File: src/rtl/dvp_rgb565_capture.sv
// DVP camera capture: pairs bytes into RGB565 pixels, drops
// settling frames and flags line/frame geometry errors.
module dvp_rgb565_capture #(
  parameter int H_ACTIVE    = 640,
  parameter int V_ACTIVE    = 480,
  parameter int SKIP_FRAMES = 10
) (
  input  logic        clk,
  input  logic        rst,
  input  logic        cam_vsync,
  input  logic        cam_href,
  input  logic [7:0]  cam_data,
  output logic [15:0] rgb565,
  output logic        pix_valid,
  output logic [10:0] x_cnt,
  output logic [10:0] y_cnt,
  output logic        frame_start,
  output logic        line_err,
  output logic        frame_err,
  output logic        capturing
);

  localparam logic [10:0] H_N  = 11'(H_ACTIVE);
  localparam logic [10:0] V_N  = 11'(V_ACTIVE);
  localparam logic [7:0]  S_N  = 8'(SKIP_FRAMES);
  localparam logic [10:0] CMAX = 11'h7ff;

  typedef enum logic [1:0] {
    WAIT_VS,
    SKIP,
    ACTIVE
  } state_t;

  state_t      state;
  state_t      state_nx;
  logic [7:0]  skip_cnt;
  logic [7:0]  skip_nx;

  logic        vs_r;
  logic        vs_r2;
  logic        hr_r;
  logic        hr_r2;
  logic [7:0]  d_r;

  logic        vs_rise;
  logic        hr_fall;
  logic        active;
  logic        pair;
  logic        phase;
  logic        first_fr;
  logic [7:0]  hi_byte;

  logic        pend_v;
  logic [15:0] pend_d;
  logic [10:0] pend_x;
  logic [10:0] pend_y;

  logic [10:0] col;
  logic [10:0] row;
  logic [10:0] row_done;

  assign vs_rise   = vs_r & ~vs_r2;
  assign hr_fall   = ~hr_r & hr_r2;
  assign active    = (state == ACTIVE);
  assign capturing = active;

  // A pair completing on a frame boundary is dropped with the phase.
  assign pair = active & hr_r & phase & ~vs_rise;

  // Line closing on the same edge as vsync is counted before the check.
  assign row_done = (hr_fall && row != CMAX) ? row + 11'd1 : row;

  always_ff @(posedge clk or posedge rst) begin
    if (rst) begin
      state    <= WAIT_VS;
      skip_cnt <= '0;
    end else begin
      state    <= state_nx;
      skip_cnt <= skip_nx;
    end
  end

  always_comb begin
    state_nx = state;
    skip_nx  = skip_cnt;
    unique case (state)
      WAIT_VS: begin
        if (vs_rise) begin
          state_nx = (S_N == 8'd0) ? ACTIVE : SKIP;
        end
      end
      SKIP: begin
        if (vs_rise) begin
          if (skip_cnt + 8'd1 >= S_N) begin
            state_nx = ACTIVE;
            skip_nx  = '0;
          end else begin
            skip_nx = skip_cnt + 8'd1;
          end
        end
      end
      ACTIVE: begin
        state_nx = ACTIVE;
      end
      default: begin
        state_nx = WAIT_VS;
      end
    endcase
  end

  always_ff @(posedge clk or posedge rst) begin
    if (rst) begin
      vs_r     <= 1'b0;
      vs_r2    <= 1'b0;
      hr_r     <= 1'b0;
      hr_r2    <= 1'b0;
      d_r      <= '0;
      phase    <= 1'b0;
      hi_byte  <= '0;
      first_fr <= 1'b0;
      pend_v   <= 1'b0;
      pend_d   <= '0;
      pend_x   <= '0;
      pend_y   <= '0;
      col      <= '0;
      row      <= '0;
    end else begin
      vs_r  <= cam_vsync;
      vs_r2 <= vs_r;
      hr_r  <= cam_href;
      hr_r2 <= hr_r;
      d_r   <= cam_data;

      if (vs_rise || hr_fall) begin
        phase <= 1'b0;
      end else if (active && hr_r) begin
        phase <= ~phase;
      end

      if (active && hr_r && !phase) begin
        hi_byte <= d_r;
      end

      if (state != ACTIVE && state_nx == ACTIVE) begin
        first_fr <= 1'b1;
      end else if (active && vs_rise) begin
        first_fr <= 1'b0;
      end

      pend_v <= pair;
      if (pair) begin
        pend_d <= {hi_byte, d_r};
        pend_x <= col;
        pend_y <= row;
      end

      if (vs_rise || hr_fall) begin
        col <= '0;
      end else if (pair && col != CMAX) begin
        col <= col + 11'd1;
      end

      if (vs_rise) begin
        row <= '0;
      end else if (hr_fall && row != CMAX) begin
        row <= row + 11'd1;
      end
    end
  end

  always_ff @(posedge clk or posedge rst) begin
    if (rst) begin
      rgb565      <= '0;
      pix_valid   <= 1'b0;
      x_cnt       <= '0;
      y_cnt       <= '0;
      frame_start <= 1'b0;
      line_err    <= 1'b0;
      frame_err   <= 1'b0;
    end else begin
      pix_valid <= pend_v;
      if (pend_v) begin
        rgb565 <= pend_d;
        x_cnt  <= pend_x;
        y_cnt  <= pend_y;
      end else begin
        if (active && hr_fall) begin
          x_cnt <= '0;
        end
        if (active && vs_rise) begin
          y_cnt <= '0;
        end
      end

      line_err    <= active & hr_fall &
                     ((col != H_N) | phase);
      frame_start <= active & vs_rise;
      frame_err   <= active & vs_rise & ~first_fr &
                     (row_done != V_N);
    end
  end

endmodule
File: config.mk
export PLATFORM = asap7
export DESIGN_NAME = dvp_rgb565_capture
export DESIGN_NICKNAME = d
export VERILOG_FILES = /design/src/rtl/dvp_rgb565_capture.sv
export SDC_FILE = /design/constraint.sdc
export NUM_CORES = 1
export LEC_CHECK = 0
export BUFFER_PORTS_ARGS = -buffer_cell BUFx2_ASAP7_75t_R
export CAP_MARGIN = 20
export CELL_PAD_IN_SITES_DETAIL_PLACEMENT = 0
export CELL_PAD_IN_SITES_GLOBAL_PLACEMENT = 2
export CORE_ASPECT_RATIO = 1.1
export CORE_UTILIZATION = 42
export CORNER = WC
export DETAILED_ROUTE_END_ITERATION = 10
export GPL_TIMING_DRIVEN = 0
export PLACE_DENSITY_LB_ADDON = 0.1
export SYNTH_ARGS = -nofsm -noshare
export SYNTH_HDL_FRONTEND = slang
export SYNTH_SLANG_ARGS = --single-unit
File: constraint.sdc
# times in ps, capacitances in fF
create_clock -name clk -period 860 [get_ports clk]
set_clock_uncertainty 20 [all_clocks]
set_input_delay 129 -clock clk [delete_from_list [all_inputs] [get_ports clk]]
set_output_delay 129 -clock clk [all_outputs]
set_load 2 [all_outputs]
[Yosys cells after proc, flatten, opt, wreduce, memory -nomap -nowiden]
Index checks and enable logic that the tools add are counted.
Storage, ports and cells
  flip-flop bits (word level): 135
  input bits: 12
  output and inout port bits: 43
Cells by class
  add/sub/neg operators: 3
  magnitude comparators: 1
  equality and inequality tests: 8
  muxes and demuxes: 17
  bitwise gates (word level): 16
  reductions and logical operators: 16
Operators with widths (number)
  11-bit 2-to-1 mux: 8
  11-bit by 1-bit adder with 11-bit output (second input constant): 2
  11-bit != test (second input constant): 2
  11-bit by 10-bit != test with 1-bit output (second input constant): 1
  11-bit by 9-bit != test with 1-bit output (second input constant): 1
  1-bit bitwise AND: 10
  2-bit nonzero test: 5
  8-bit by 1-bit adder with 8-bit output (second input constant): 1
  8-bit by 4-bit greater-or-equal comparator with 1-bit output (second input constant): 1
  8-bit 2-to-1 mux: 1
  1-bit logical AND: 7
  2-bit 2-to-1 mux: 3
  2-bit one-hot mux with 3 select lines: 1
  1-bit NOT: 5
  2-bit equality test (second input constant): 2
  1-bit 2-to-1 mux: 4
  2-bit by 1-bit equality test with 1-bit output (second input constant): 1
  2-bit zero test: 1
  2-bit != test (second input constant): 1
  2-bit AND reduction: 1
  1-bit zero test: 1
  1-bit logical OR: 1
  1-bit bitwise OR: 1

[Longest topological paths before layout]
Gate-level depths: netlist of run 1.
  word-level depth: 8
  gate-level depth with buffers: 7
  mapped depth without buffers: 6

[Least setup slack after synthesis of run 1]
OpenSTA, ideal clock, no wires.
  path type: reg2reg
  start: register row[2]
  end: register frame_err
  library setup time: 34.8 ps
  arrival time: 423.6 ps
  slack: 381.6 ps
  stages on the path, launching flop included: 6
  buffers on the path: 0
  path through: DFFASRHQNx1 OR4x1 OR4x1 OR4x1 XNOR2x1 OA31x2
Between the ends
  cells in the longest elaborated chain, start to end: 5
  elaborated cells on any way between the ends: 6
RTL lines
  start, declared: RTL line 59  | logic [10:0] row;
  start signal, assigned: RTL line 166  | row <= row + 11'd1;
  parallel branches: the longest is 2 deep, another holds 11-bit by 1-bit adder with 11-bit output
  11-bit 2-to-1 mux (*)
  11-bit by 9-bit != test with 1-bit output (*): RTL line 199  | (row_done != V_N);
  1-bit bitwise AND (*): RTL line 198  | frame_err <= active & vs_rise & ~first_fr &
  end signal, assigned: RTL line 198
  end, declared: RTL line 19  | output logic frame_err,
Mark *: on every way between the ends.
A chain may end at the register's enable or synchronous reset.

[Worst setup path after layout of run 1]
  start: register state[0]
  end: output capturing
Between the ends
  cells in the longest elaborated chain, start to end: 1
RTL lines
  start, declared: RTL line 34  | state_t state;
  start signal, assigned: RTL line 78  | state <= state_nx;
  2-bit equality test: RTL line 64  | assign active = (state == ACTIVE);
  end, declared: RTL line 20  | output logic capturing
Every way passes these cells.

==> impl_metrics.toml, run 1 <==
[timing]
worstMarginPinSlew_ps = 138.1
tns_ps = 0
slew_headroom = 0.5684
max_freq_mhz = 1864
rsz0062_at_grt = "no"
min_period_ps = 536.4
period_share = 0.6237
setup_viol = 0
hold_viol_final = 0
drv_slew = 0

[die]
die_w_um = 15.47
die_area_um2 = 260.3
core_region_area_um2 = 196.0
io_pins = 55
fp.dieH_um = 16.82
rows = 54
initial_core_util = 0.4278

[final_layout]
nNetsFinal = 741
final_cell_mix = "DFFASRHQNx1, TIEHIx1, BUFx2, INVx1"
diodes = 0
utilization = 0.5301
area_growth_syn_to_layout_pct = 23.92
drive_gt1_frac = 0.2668

[routing]
drt_iter0_drc = 122
wl_per_cell_um = 1.842
routed_wl_um = 1566
drc = 0
ant_nets = 0
first_pass_iters = 3
wl_m2_um = 634
viasPerCell = 6.354
dr_wl_m4_um = 96
wl_m3_um = 798
route.vias.total = 5401

[synth]
synth_cell_types = 34
avgSynthCellArea_um2 = 0.1638
synth-async-reset-ratio = 1.000
ys.flop_type = "DFFASRHQNx1"
syn_area_um2 = 83.86
synth_cells = 512
ys_warn_count = 1
ys_ff_latch = 131
synth-seq-area-share = 0.5921

[critical_path]
slowest_delay_ps = 116
crit_chain = "NAND2x1 -> INVx1 -> BUFx2"
required_ps = 711
path_class = "reg -> out"
slowest_stage = "DFFASRHQNx1"
worstSetupStartpointType = "flip-flop"
worst_r2r_path_depth = 6
cp.arrival_ps = 387
worstSetupEndpointType = "output pin"
crit_fanout = 6

[clock_network]
clk_pin_slew_ps = 22
cts-buffers-inserted = 17
cts_tree = "built"
clock_path_buffers = 2
cts_setup_buffers = 0
cts_hold_buf = 10
cts-root-buf = "BUFx4"
cts_resized = 0
clk_latency_ps = 123
ctsHtreeMaxLevel = 4
clkSinkCount = 131

[job]
maxCapViolations = 0

[global_routing]
grt_pass1_vias = 5001
grt_max_degree = 33
track_usage = 0.07687
gr-total-overflow = 0
grt_pass1_wl_um = 2577

[place]
dp_hpwl_um = 1170
io_buffers = 54
place_congestion = 0.5322

[power]
powerDensity_nw_per_um2 = 2644
ir_worst_vdd_mv = 1.072
power_leakage_nw = 1154

[status]
status = "finished, final reports clean"

[hold_path]
min_path_type = "in -> async"
==> worst max-delay path: cells and delay by family, from the launching register on <==
| family | cells | cell delay [ps] |
|---|---|---|
| buffers and inverters | 2 | 90 |
| flip-flops | 1 | 116 |
| AND/OR/NAND/NOR | 1 | 59 |
==> where the power goes <==
part / internal (W) / switching, W
sequential: 0.0000947 / 0.00000762
combinational: 0.0000118 / 0.0000141
clock: 0.0000873 / 0.0000581
total: 0.000194 / 0.0000798
==> cell type report <==
class	count	area, um^2
Tap cell	108	3.149
Inverter	74	3.295
Multi-Input combinational cell	280	29.00
Fill cell	1039	92.12
Clock inverter	9	0.8019
Clock buffer	23	4.432
Tie cell	131	5.730
Timing Repair Buffer	68	5.949
Sequential cell	131	49.66
Buffer	26	1.910
==> Yosys cell counts (2+ instances only) <==
cell type | number | area share
AND5x1 | 2 | 0.0028
OR4x1 | 9 | 0.011
OR2x2 | 5 | 0.0052
AOI21x1 | 38 | 0.053
OAI22x1 | 12 | 0.021
AND3x1 | 37 | 0.039
AND2x2 | 18 | 0.019
OR3x1 | 25 | 0.026
DFFASRHQNx1 | 131 | 0.59
OA31x2 | 2 | 0.0052
AO22x1 | 2 | 0.0031
OAI21x1 | 18 | 0.025
OA211x2 | 4 | 0.0056
OA21x2 | 34 | 0.041
INVx1 | 73 | 0.038
NAND2x1 | 38 | 0.040
XNOR2x2 | 4 | 0.0076
NOR2x1 | 5 | 0.0052
BUFx2 | 25 | 0.022
AND4x1 | 4 | 0.0049
AO21x1 | 10 | 0.010
OR5x1 | 4 | 0.0056
==> routing by layer <==
layer | share of wire | track usage | vias to the layer above
M1 | - | - | 2004
M2 | 0.40 | 0.1809 | 3107
M3 | 0.51 | 0.1551 | 244
M4 | 0.061 | 0.01904 | 46
M5 | 0.024 | 0.02172 | 0
M6 | 0 | 0 | 0
M7 | 0 | 0 | -
==> sequential cells by signal (all words and copies together), names as in the netlist, 2 cells and up <==
name      flops
y_cnt        11
d_r           8
row          11
col          11
pend_x       11
skip_cnt      4
x_cnt        11
pend_y       11
pend_d       16
rgb565       16
state         2
hi_byte       8
==> final timing paths <==
path	start	endpoint	slack, ps
worst max register to register	hr_r$_DFF_PP0_	col[8]$_DFFE_PP0P_	353
max in group asynchronous	rst	x_cnt[3]$_DFFE_PP0P_	622
min in group clk	cam_href	hr_r$_DFF_PP0_	13
worst min register to register	vs_r$_DFF_PP0_	vs_r2$_DFF_PP0_	59
worst max-delay path	state[0]$_DFF_PP0_	capturing	324
worst min-delay path	rst	y_cnt[2]$_DFFE_PP0P_	6
==> metrics by stage <==
step / hold WS, ps / power (W) / setup WS (ps) / instance area (um^2) / instances
floorplan: 55.88 / 0.0001251 / 88.21 / 89.55 / 642
global placement: 57.92 / 0.0001287 / -114.8 / 96.64 / 804
detailed placement: 59.43 / 0.0001306 / 360.8 / 97.96 / 808
CTS: 4.990 / 0.0002769 / 318.0 / 103.9 / 850
global route: 1.968 / 0.0002842 / 303.0 / 103.9 / 850
finish: 6.301 / 0.0002748 / 323.6 / 103.9 / 850
==> logic make-up after synthesis <==
kind of cell,after synthesis,synth area share
and+or+nand+nor,151,0.1645
DFF,131,0.5921
AOI/OAI and AO/OA,123,0.1697
buffers and inverters,100,0.06154
xor gates and xnor gates,6,0.01165
other,1,0.0005216
No activity file was read; power rests on OpenSTA's default activity.
==> inputs of run 2 (changes only) <==
- clock period: 860 -> 510 ps (I/O delays scaled with it)
==> impl_metrics.toml, run 2 (same netlist as run 1, synthesis figures left out) <==
[routing]
routed_wl_um = 1585
ant_nets = 0
viasPerCell = 6.304
route.vias.total = 5491
first_pass_iters = 4
drc = 0
drt_iter0_drc = 155
wl_per_cell_um = 1.820

[critical_path]
required_ps = 577
worstSetupEndpointType = "flip-flop"
worstReg2RegStart = "col[1]$_DFFE_PP0P_"
worstSetupStartpointType = "flip-flop"
crit_chain = "OR4x1 -> OR4x1 -> OR3x1 -> OR5x1 -> AOI21x1"
cpLargestDelayFamily = "simple AND/OR/NAND/NOR gates"
rrSetupSlack_ps = 12
worst_r2r_path_depth = 5
slowest_stage = "DFFASRHQNx1"
slowest_delay_ps = 118
path_class = "reg -> reg"
r2r_end = "col[10]$_DFFE_PP0P_"
crit_buf_inv = 0
path_common_cell = "OR4x1"
cp.arrival_ps = 565
crit_fanout = 6

[clock_network]
clk_latency_ps = 122
clk_pin_slew_ps = 21
ctsHtreeMaxLevel = 4
cts-buffers-inserted = 17
clkSinkCount = 131
cts-root-buf = "BUFx4"
clock_path_buffers = 2
cts_tree = "built"

[die]
fp.dieH_um = 16.82
io_pins = 55
initial_core_util = 0.4278
rows = 54
die_w_um = 15.47
die_area_um2 = 260.3
core_region_area_um2 = 196.0

[final_layout]
drive_gt1_frac = 0.2870
nFillCells = 1079
final_cell_mix = "DFFASRHQNx1, TIEHIx1, BUFx2, INVx1"
area_growth_syn_to_layout_pct = 25.26
reg_top3 = "pend_d (16), rgb565 (16)"
diodes = 0
final_cell_count_no_fill = 871
nNetsFinal = 767
final_area_um2 = 105.0

[place]
place_ws_ps = 9.729
dp.cells = 806
dp_hpwl_um = 1139
placed_cell_area_um2 = 97.47
io_buffers = 54
place_congestion = 0.5362

[power]
switchingPower_w = 0.0001244
pwr-share-seq = 0.382
powerDensity_nw_per_um2 = 4305
combPwrFrac = 0.102
p_clk_frac = 0.516
ir_worst_vdd_mv = 1.831
p_int_w = 0.0003267
power_leakage_nw = 1166
swShare = 0.2750

[timing]
drv_slew = 0
slew_headroom = 0.5798
layout_setup_ws_ps = 11.87
min_period_ps = 498.1
period_share = 0.9767
max_freq_mhz = 2008
hold_viol_final = 0
rsz0062_at_grt = "no"
tns_ps = 0
worstMarginPinSlew_ps = 134.5
setup_viol = 0

[global_routing]
gr-total-overflow = 0
grt_max_degree = 55
track_usage = 0.07724
grt_pass1_vias = 5071
grt_pass1_wl_um = 2565

[job]
maxCapViolations = 0

[hold_path]
min_path_type = "in -> async"

[status]
status = "finished, final reports clean"
-- run 2: changes by cell type in the layout (fill, tap and decap cells not counted) --
cell,previous run,this run
BUFx10,20,19
BUFx16f,4,1
INVx4,3,1
BUFx24,0,1
INVx6,2,1
INVx5,1,0
INVx3,4,2
BUFx2,90,118
BUFx8,1,3
-- run 2: worst max path at each step --
stage                     cells after the start  slack [ps]                    to               start
after floorplan                               5          32   frame_err$_DFF_PP0_    row[2]$_DFF_PP0_
after global placement                        2          -7  x_cnt[7]$_DFFE_PP0P_                 rst
after detailed placement                      6          10    col[8]$_DFFE_PP0P_      hr_r$_DFF_PP0_
after CTS                                     6           5    col[8]$_DFFE_PP0P_      hr_r$_DFF_PP0_
after global routing                          5         0.1   col[10]$_DFFE_PP0P_  col[1]$_DFFE_PP0P_
final                                         5          12   col[10]$_DFFE_PP0P_  col[1]$_DFFE_PP0P_
-- run 2: area by class of cell --
cell class	instances	area, um^2	area share
flip-flops and latches	131	49.66	0.4727
multi-input cells	280	29.00	0.2761
repair buffers	94	7.465	0.07106
tie cells	131	5.730	0.05455
clock buffers	24	4.578	0.04358
inverters	74	3.324	0.03164
well taps	108	3.149	0.02998
plain buffers	26	1.910	0.01818
clock inverters	3	0.2333	0.002221
-- run 2: stage by stage --
stage / total power (W) / hold WS [ps] / utilization
floorplan: 0.0002101 / 37.64 / -
global placement: 0.0002160 / 57.89 / 0.4930
detailed placement: 0.0002185 / 60.49 / 0.4972
CTS: 0.0004552 / 8.935 / 0.5336
global route: 0.0004680 / 5.722 / 0.5358
finish: 0.0004522 / 10.17 / 0.5358
-- run 2: routing by layer --
metal / vias to the layer above / wire, um / track usage / part of all wire
M5: 0 / 41 / 0.02329 / 0.026
M7: - / 0 / 0 / 0
M2: 3174 / 636 / 0.1747 / 0.40
M3: 216 / 824 / 0.1594 / 0.52
M6: 0 / 0 / 0 / 0
M1: 2051 / - / - / -
M4: 50 / 83 / 0.02054 / 0.052
-- run 2: power by group through the flow --
stage	clock [W]	combinational (W)	sequential, W
after floorplan	0	0.0000357	0.000174
after global placement	0	0.0000400	0.000176
after detailed placement	0	0.0000424	0.000176
after CTS	0.000237	0.0000457	0.000173
after global routing	0.000245	0.0000490	0.000174
final	0.000234	0.0000460	0.000173
-- run 2: repair_timing --
item	CTS	global route
hold endpoints to repair	50	0
setup buffers	0	6
gates resized for setup	0	0
hold buffers	32	0
endpoints found under the setup margin	0	6
-- run 2: worst min-delay path, cell delays in order --
cell and delay (ps):
BUFx2 23, BUFx2 26, BUFx2 32, INVx6 38
==> inputs of run 3 (changes only) <==
- MAX_ROUTING_LAYER: not set -> M5
==> impl_metrics.toml, run 3 (same netlist as run 1, synthesis figures left out) <==
[clock_network]
cts-buffers-inserted = 17
clk_latency_ps = 122
clkSinkCount = 131
clk_pin_slew_ps = 21
clock_path_buffers = 2
ctsHtreeMaxLevel = 4
cts_tree = "built"
cts-root-buf = "BUFx4"
cts_resized = 0

[die]
rows = 54
die_w_um = 15.47
die_area_um2 = 260.3
core_region_area_um2 = 196.0
fp.dieH_um = 16.82
io_pins = 55
initial_core_util = 0.4278

[critical_path]
worstSetupStartpointType = "flip-flop"
crit_chain = "OR4x1 -> OR4x1 -> OR3x1 -> OR5x1 -> AOI21x1"
slowest_stage = "DFFASRHQNx1"
crit_buf_inv = 0
slowest_delay_ps = 118
cpLargestDelayFamily = "simple AND/OR/NAND/NOR gates"
path_common_cell = "OR4x1"
crit_fanout = 6
worstSetupEndpointType = "flip-flop"
cp.arrival_ps = 564
path_class = "reg -> reg"
required_ps = 577

[routing]
drt_iter0_drc = 173
first_pass_iters = 3
ant_nets = 0
drc = 0
route.vias.total = 5418
viasPerCell = 6.220
wl_per_cell_um = 1.814
routed_wl_um = 1580

[timing]
rsz0062_at_grt = "no"
tns_ps = 0
hold_viol_final = 0
max_freq_mhz = 2009
worstMarginPinSlew_ps = 131.8
slew_headroom = 0.5880
period_share = 0.9760
fin_worst_hold_slack_ps = 9.758
setup_viol = 0
layout_setup_ws_ps = 12.26
min_period_ps = 497.7
drv_slew = 0

[final_layout]
reg_top3 = "pend_d (16), rgb565 (16)"
diodes = 0
nNetsFinal = 767
multi_input_area_um2 = 29.00
ff_latch_area_um2 = 49.66
area_growth_syn_to_layout_pct = 25.26
drive_gt1_frac = 0.2870
nFillCells = 1079
final_cell_mix = "DFFASRHQNx1, TIEHIx1, BUFx2, INVx1"
utilization = 0.5358

[job]
maxCapViolations = 0

[global_routing]
grt_pass1_wl_um = 2565
grt_max_degree = 55
track_usage = 0.1007
gr-total-overflow = 0
grt_pass1_vias = 5059

[place]
io_buffers = 54
place_ws_ps = 9.679
place_congestion = 0.5906
dp_hpwl_um = 1139

[hold_path]
min_path_type = "in -> async"

[power]
ir_worst_vdd_mv = 1.827
power_leakage_nw = 1166
powerDensity_nw_per_um2 = 4301
finalPower_w = 0.0004518

[status]
status = "finished, final reports clean"
## run 3: cell counts in the layout (fill, tap and decap cells not counted)
Identical to the previous run, type by type.
## run 3: worst paths after layout
check | from | to | slack, ps | depth (start not counted)
hold reg to reg | vs_r$_DFF_PP0_ | vs_r2$_DFF_PP0_ | 59 | 1
max in group asynchronous | rst | x_cnt[6]$_DFFE_PP0P_ | 280 | 6
setup / recovery | col[1]$_DFFE_PP0P_ | col[10]$_DFFE_PP0P_ | 12 | 5
min in group clk | cam_href | hr_r$_DFF_PP0_ | 14 | 4
setup reg to reg | col[1]$_DFFE_PP0P_ | col[10]$_DFFE_PP0P_ | 12 | 5
hold / removal | rst | y_cnt[3]$_DFFE_PP0P_ | 10 | 4
## run 3: worst min-delay path, stage by stage
cell and delay [ps]:
BUFx2 23, BUFx2 26, BUFx2 32, INVx6 38
## run 3: routing by layer
layer  up-vias  routed length, um  track usage  share of wire
M4          51                 80      0.01994          0.051
M2        3105                640       0.1767           0.41
M6           0                  0            -              0
M3         211                813       0.1570           0.51
M1        2051                  -            -              -
M5           0                 46      0.02502          0.029
M7           -                  0            -              0
## run 3: repair_timing
action | 4_1_cts | 5_1_grt
setup endpoints to repair | 0 | 6
endpoints found under the hold margin | 50 | 0
setup buffers | 0 | 6
hold buffers | 32 | 0
## run 3: per-stage QoR
| stage | std cells | area [um^2] |
|---|---|---|
| 2_1_floorplan | 642 | 89.56 |
| 6_report | 871 | 105.0 |
| 3_3_place_gp | 804 | 96.65 |
| 3_5_place_dp | 806 | 97.47 |
| 5_1_grt | 871 | 105.0 |
| 4_1_cts | 865 | 104.6 |
## run 3: area by class of cell
cell class,count,share of cell area
tie,131,0.05455
inverter,74,0.03164
tap,108,0.02998
timing repair buffer,94,0.07106
sequential,131,0.4727
clock buffer,24,0.04358
clock inverter,3,0.002221
buffer,26,0.01818
multi-input combinational,280,0.2761
## run 3: power breakdown
group,internal [W],switching (W),total (W)
registers,0.000160,0.0000127,0.000173
logic,0.0000210,0.0000241,0.0000459
clock network,0.000146,0.0000872,0.000233
